<file path="config.mk">
export PLATFORM = asap7
export DESIGN_NAME = mandelbrot_tile_engine
export DESIGN_NICKNAME = d
export VERILOG_FILES = /design/src/rtl/mandelbrot_tile_engine.sv
export SDC_FILE = /design/constraint.sdc
export NUM_CORES = 1
export LEC_CHECK = 0
export BUFFER_PORTS_ARGS = -buffer_cell BUFx2_ASAP7_75t_R
export CAP_MARGIN = 10
export CORE_MARGIN = 0.5
export CORE_UTILIZATION = 55
export CORNER = TC
export DETAILED_ROUTE_END_ITERATION = 10
export GPL_TIMING_DRIVEN = 0
export HOLD_SLACK_MARGIN = 2.0
export MAX_ROUTING_LAYER = M5
export PLACE_DENSITY = 0.78
export SLEW_MARGIN = 5
export SYNTH_ARGS = -nofsm -noshare
export SYNTH_HDL_FRONTEND = slang
export SYNTH_SLANG_ARGS = --single-unit
</file>
<file path="constraint.sdc">
# times in ps, capacitances in fF
create_clock -name clk -period 1140 [get_ports clk]
set_input_delay 0 -clock clk [delete_from_list [all_inputs] [get_ports clk]]
set_output_delay 0 -clock clk [all_outputs]
set_load 0.5 [all_outputs]
</file>
<file path="src/rtl/mandelbrot_tile_engine.sv">
// Fixed-point Mandelbrot escape-time engine: computes one tile in raster order
// and streams per-pixel iteration counts over a valid/ready handshake.
module mandelbrot_tile_engine #(
  parameter int unsigned BITWIDTH = 11,
  parameter int unsigned FRACBITS = 8,
  parameter int unsigned CTRWIDTH = 7,
  parameter int unsigned XBITS    = 3,
  parameter int unsigned YBITS    = 3,
  parameter int unsigned OUTBITS  = 4
) (
  input  logic                clk,
  input  logic                rst_n,
  input  logic                cfg_shift,
  input  logic                cfg_data,
  input  logic                cfg_commit,
  input  logic                start,
  input  logic                abort,
  input  logic [CTRWIDTH-1:0] max_ctr,
  input  logic [1:0]          ctr_select,
  output logic                busy,
  output logic                done,
  output logic                pix_valid,
  input  logic                pix_ready,
  output logic [OUTBITS-1:0]  pix_count,
  output logic [XBITS-1:0]    pix_x,
  output logic [YBITS-1:0]    pix_y,
  output logic                pix_last
);

  localparam int unsigned SHW = 2 * BITWIDTH + 2;
  localparam int unsigned PW  = 2 * BITWIDTH;
  localparam logic signed [PW-1:0] ESC_LIM = PW'(4) << FRACBITS;

  typedef enum logic [1:0] {IDLE, INIT, ITER, EMIT} state_t;
  state_t state, state_nxt;

  logic [SHW-1:0]             shadow;
  logic [BITWIDTH-1:0]        cr_off, ci_off;
  logic [1:0]                 scaling;
  logic [CTRWIDTH-1:0]        max_lat, ctr;
  logic signed [BITWIDTH-1:0] zr, zi, cr, ci;

  logic signed [PW-1:0]       zr_sq, zi_sq, zr_zi, mag;
  logic signed [BITWIDTH-1:0] zr_nxt, zi_nxt;
  logic                       escape, last_px, accept;

  // One z <- z^2 + c step; the cross term shifts one bit less to fold in the factor 2
  always_comb begin
    zr_sq  = (PW'(zr) * PW'(zr)) >>> FRACBITS;
    zi_sq  = (PW'(zi) * PW'(zi)) >>> FRACBITS;
    zr_zi  = (PW'(zr) * PW'(zi)) >>> (FRACBITS - 1);
    mag    = zr_sq + zi_sq;
    escape = (mag >= ESC_LIM);
    zr_nxt = BITWIDTH'(zr_sq - zi_sq + PW'(cr));
    zi_nxt = BITWIDTH'(zr_zi + PW'(ci));
  end

  assign last_px = (&pix_x) && (&pix_y);

  // Next-state logic; abort overrides everything outside IDLE
  always_comb begin
    state_nxt = state;
    accept    = 1'b0;
    case (state)
      IDLE: if (start) state_nxt = INIT;
      INIT: state_nxt = ITER;
      ITER: if (escape || (ctr == max_lat)) state_nxt = EMIT;
      EMIT: begin
        if (pix_ready) begin
          accept    = 1'b1;
          state_nxt = last_px ? IDLE : INIT;
        end
      end
      default: state_nxt = IDLE;
    endcase
    if (abort && (state != IDLE)) begin
      state_nxt = IDLE;
      accept    = 1'b0;
    end
  end

  always_ff @(posedge clk) begin
    if (!rst_n) begin
      state     <= IDLE;
      shadow    <= '0;
      cr_off    <= '0;
      ci_off    <= '0;
      scaling   <= '0;
      max_lat   <= '0;
      ctr       <= '0;
      zr        <= '0;
      zi        <= '0;
      cr        <= '0;
      ci        <= '0;
      busy      <= 1'b0;
      done      <= 1'b0;
      pix_valid <= 1'b0;
      pix_count <= '0;
      pix_x     <= '0;
      pix_y     <= '0;
      pix_last  <= 1'b0;
    end else begin
      state     <= state_nxt;
      busy      <= (state_nxt != IDLE);
      pix_valid <= (state_nxt == EMIT);
      done      <= accept && last_px;

      if (cfg_shift) shadow <= {shadow[SHW-2:0], cfg_data};
      if (cfg_commit && (state == IDLE)) {scaling, ci_off, cr_off} <= shadow;

      if ((state == IDLE) && start) begin
        max_lat <= max_ctr;
        pix_x   <= '0;
        pix_y   <= '0;
      end

      case (state)
        INIT: begin
          cr  <= cr_off + (BITWIDTH'(pix_x) << scaling);
          ci  <= ci_off + (BITWIDTH'(pix_y) << scaling);
          zr  <= '0;
          zi  <= '0;
          ctr <= '0;
        end
        ITER: begin
          if (state_nxt == ITER) begin
            zr  <= zr_nxt;
            zi  <= zi_nxt;
            ctr <= ctr + 1'b1;
          end
        end
        EMIT: begin
          if (accept && !last_px) begin
            pix_x <= pix_x + 1'b1;
            if (&pix_x) pix_y <= pix_y + 1'b1;
          end
        end
        default: ;
      endcase

      // Count is held in EMIT, so the shifted view tracks ctr_select while stalled
      if (state_nxt == EMIT) begin
        pix_count <= OUTBITS'(ctr >> ctr_select);
        pix_last  <= last_px;
      end
    end
  end

endmodule
</file>
==> flow_summary.ini <==
[sta]
rsz0062_at_grt = yes
finalClockSkew_ps = 7.21
fmax_mhz = 881
tns_ps = 0
setup_ws_ps = 4.57
hold-worst-slack_ps = 5.77
tightest_slew_ps = 125
setup_viol_count_final = 0
max-slew-margin-rel_pct = 60.8
maxSlewViolCount = 0
fin_crit_sh_pct = 99.6
period_needed_ps = 1135
finalHoldViolations = 0

[cells_and_area]
layout_commonest_cell = INVx1
most-common-layout-cells = INVx1 (412), FAx1 (231), NOR2x1 (208)
fin_cells = 2580
area_growth_pct = 10.7
layout-drive-gt1-share_pct = 42.3
antenna_cells = 0
fin_nets = 2655

[place]
gp_congestion = 0.755
preCtsSetupSlack_ps = -159
dp_hpwl_um = 4800
portBuffers = 29
dp_cells = 2443

[synthesis]
async_flop_share_pct = 0
avgSynthCellArea_sq_um = 0.117
synthFlopType = DFFHQNx1
syn_area_sq_um = 263
synth_cells = 2254
seq_area_frac_synth_pct = 13.5
synth_cell_types = 44
yosysWarnings = 1
syn-num-nets = 2502
ys_seq_elements = 122

[flow_run]
maxCapViolCount = 0

[clocking]
clkTransAtPathRegs_ps = 13
htree_levels = 4
tritoncts = done
cts_buffers = 17
cts_root_buf = BUFx8
clock_sinks = 122
clock_latency_ps = 78
clockBufferDepth = 2

[power]
p_leak_nw = 328
ir_drop_uv = 1500
pwr_density_cell_nw_per_um2 = 1480
finalPower_mw = 0.430

[worst_setup_path]
cp_max_fo = 10
r2r_cells = 29
startpoint_type = flip-flop
end_kind = flip-flop
crit_type = flip-flop to flip-flop
worstPathArrival_ps = 1197
max_stage_delay_ps = 78
cp.required_ps = 1202
critPathSlowestCell = FAx1

[floorplanning]
dieArea_sq_um = 523
die_w_um = 22.9
num_rows = 80
core_sq_um = 471
die_h_um = 22.9
initial_core_util_pct = 55.8
io_pins = 31

[route]
num_vias = 19038
drc = 0
ant_nets = 0
first_pass_iters = 4
routed_wl_um = 5900
first_iter_violations = 474
avgRoutedWirePerCell_um = 2.29
viasPerCell = 7.38

[outcome]
status = finished, final reports clean

[global_routing]
grt_max_degree = 26
grt_pass1_wl_um = 9210
grt_pass1_vias = 17898
grt_overflow = 0
grt_usage_pct = 17.8

[min_path]
timing.hold.worst_path_depth = 5
hp-class = primary input to flip-flop
## critical path, delay by kind of cell, from the launching register on
kind | cells | cell delay (ps)
xor gates and xnor gates | 4 | 139
buffers and inverters | 7 | 190
adders and majority gates | 12 | 542
and+or+nand+nor | 5 | 146
AOI/OAI and AO/OA | 1 | 22
DFF | 1 | 67
## area by class of cell
| type | count | area (sq um) |
|---|---|---|
| multi-input cells | 1589 | 200 |
| fillers | 2220 | 180 |
| flip-flops and latches | 122 | 35.6 |
| inverters | 414 | 18.1 |
| plain buffers | 119 | 13.0 |
| repair buffers | 144 | 11.9 |
| clock buffers | 24 | 7.26 |
| well taps | 160 | 4.67 |
| clock inverters | 8 | 0.773 |
## timing repair
action | CTS | global route
endpoints found under the setup margin | 29 | 29
endpoints found under the hold margin | 42 | 0
pin swaps | 44 | 17
setup buffers | 71 | 6
hold buffers | 37 | 0
cloned | 1 | 0
resized for setup | 96 | 3
## routing by layer
| layer | up-vias | global-route usage [%] | wire, um |
|---|---|---|---|
| M5 | 0 | 2.84 | 163 |
| M4 | 130 | 2.72 | 682 |
| M1 | 6883 | - | - |
| M6 | 0 | - | 0 |
| M7 | - | - | 0 |
| M3 | 1263 | 30.3 | 3160 |
| M2 | 10762 | 30.3 | 1900 |
## per-stage QoR
stage	instance area, sq um	util, %
global route	291	61.8
global placement	271	57.5
detailed placement	271	57.5
floorplan	264	-
finish	291	61.8
CTS	291	61.7
## power breakdown
group / leakage (nW) / internal, mW / switching [mW]
clock: 12.4 / 0.139 / 0.0653
combinational: 289 / 0.0424 / 0.0399
sequential: 27.3 / 0.137 / 0.00535
## cell usage after synthesis (all sizes together), types with 2 or more instances
master / number / area, sq um
INV: 414 / 18.1
FA: 231 / 47.2
NOR2: 214 / 18.7
XNOR2: 179 / 28.7
BUF: 129 / 10.1
DFFHQN: 122 / 35.6
NAND2: 121 / 10.6
OA211: 100 / 11.7
MAJ: 97 / 12.7
AND2: 91 / 7.96
OR2: 83 / 7.26
XOR2: 82 / 13.2
AND3: 72 / 6.30
AO21: 71 / 6.21
OA21: 62 / 6.33
OR3: 42 / 3.69
OAI21: 39 / 4.55
OR4: 15 / 1.55
AND4: 14 / 1.43
AOI21: 14 / 1.63
AO22: 8 / 1.05
AO32: 8 / 1.01
AOI211: 7 / 1.22
AND5: 5 / 0.583
AO211: 5 / 1.17
OR5: 5 / 0.583
AO221: 4 / 0.583
NOR3: 4 / 0.642
OAI22: 4 / 0.583
OA221: 3 / 0.700
AO31: 2 / 0.467
OA22: 2 / 0.292
## flip-flops by register name, indices dropped and copies added (netlist names), 4 cells and up
| name | count |
|---|---|
| ci_off | 11 |
| zi | 11 |
| cr | 11 |
| ci | 11 |
| shadow | 24 |
| zr | 11 |
| pix_count | 4 |
| max_lat | 7 |
| ctr | 7 |
| cr_off | 11 |
## kinds of logic (layout without fill, tap and decap cells)
| group | after synthesis | count (layout) | synth area share [%] |
|---|---|---|---|
| flip-flops | 122 | 122 | 13.5 |
| AO/OA/AOI/OAI | 333 | 333 | 14.5 |
| XOR/XNOR | 261 | 261 | 15.9 |
| adder cells (fa/ha/maj) | 328 | 328 | 22.8 |
| AND/OR/NAND/NOR | 667 | 667 | 22.6 |
| buffers and inverters | 543 | 709 | 10.7 |
## worst paths after layout
kind / slack, ps / from / end
setup / recovery: 5 / zi[10] / zr[10]
hold / removal: 6 / cfg_data / shadow[0]
setup reg to reg: 5 / zi[10] / zr[10]
hold reg to reg: 68 / pix_count[2] / pix_count[2]
Power figures use the tool's default switching activity.
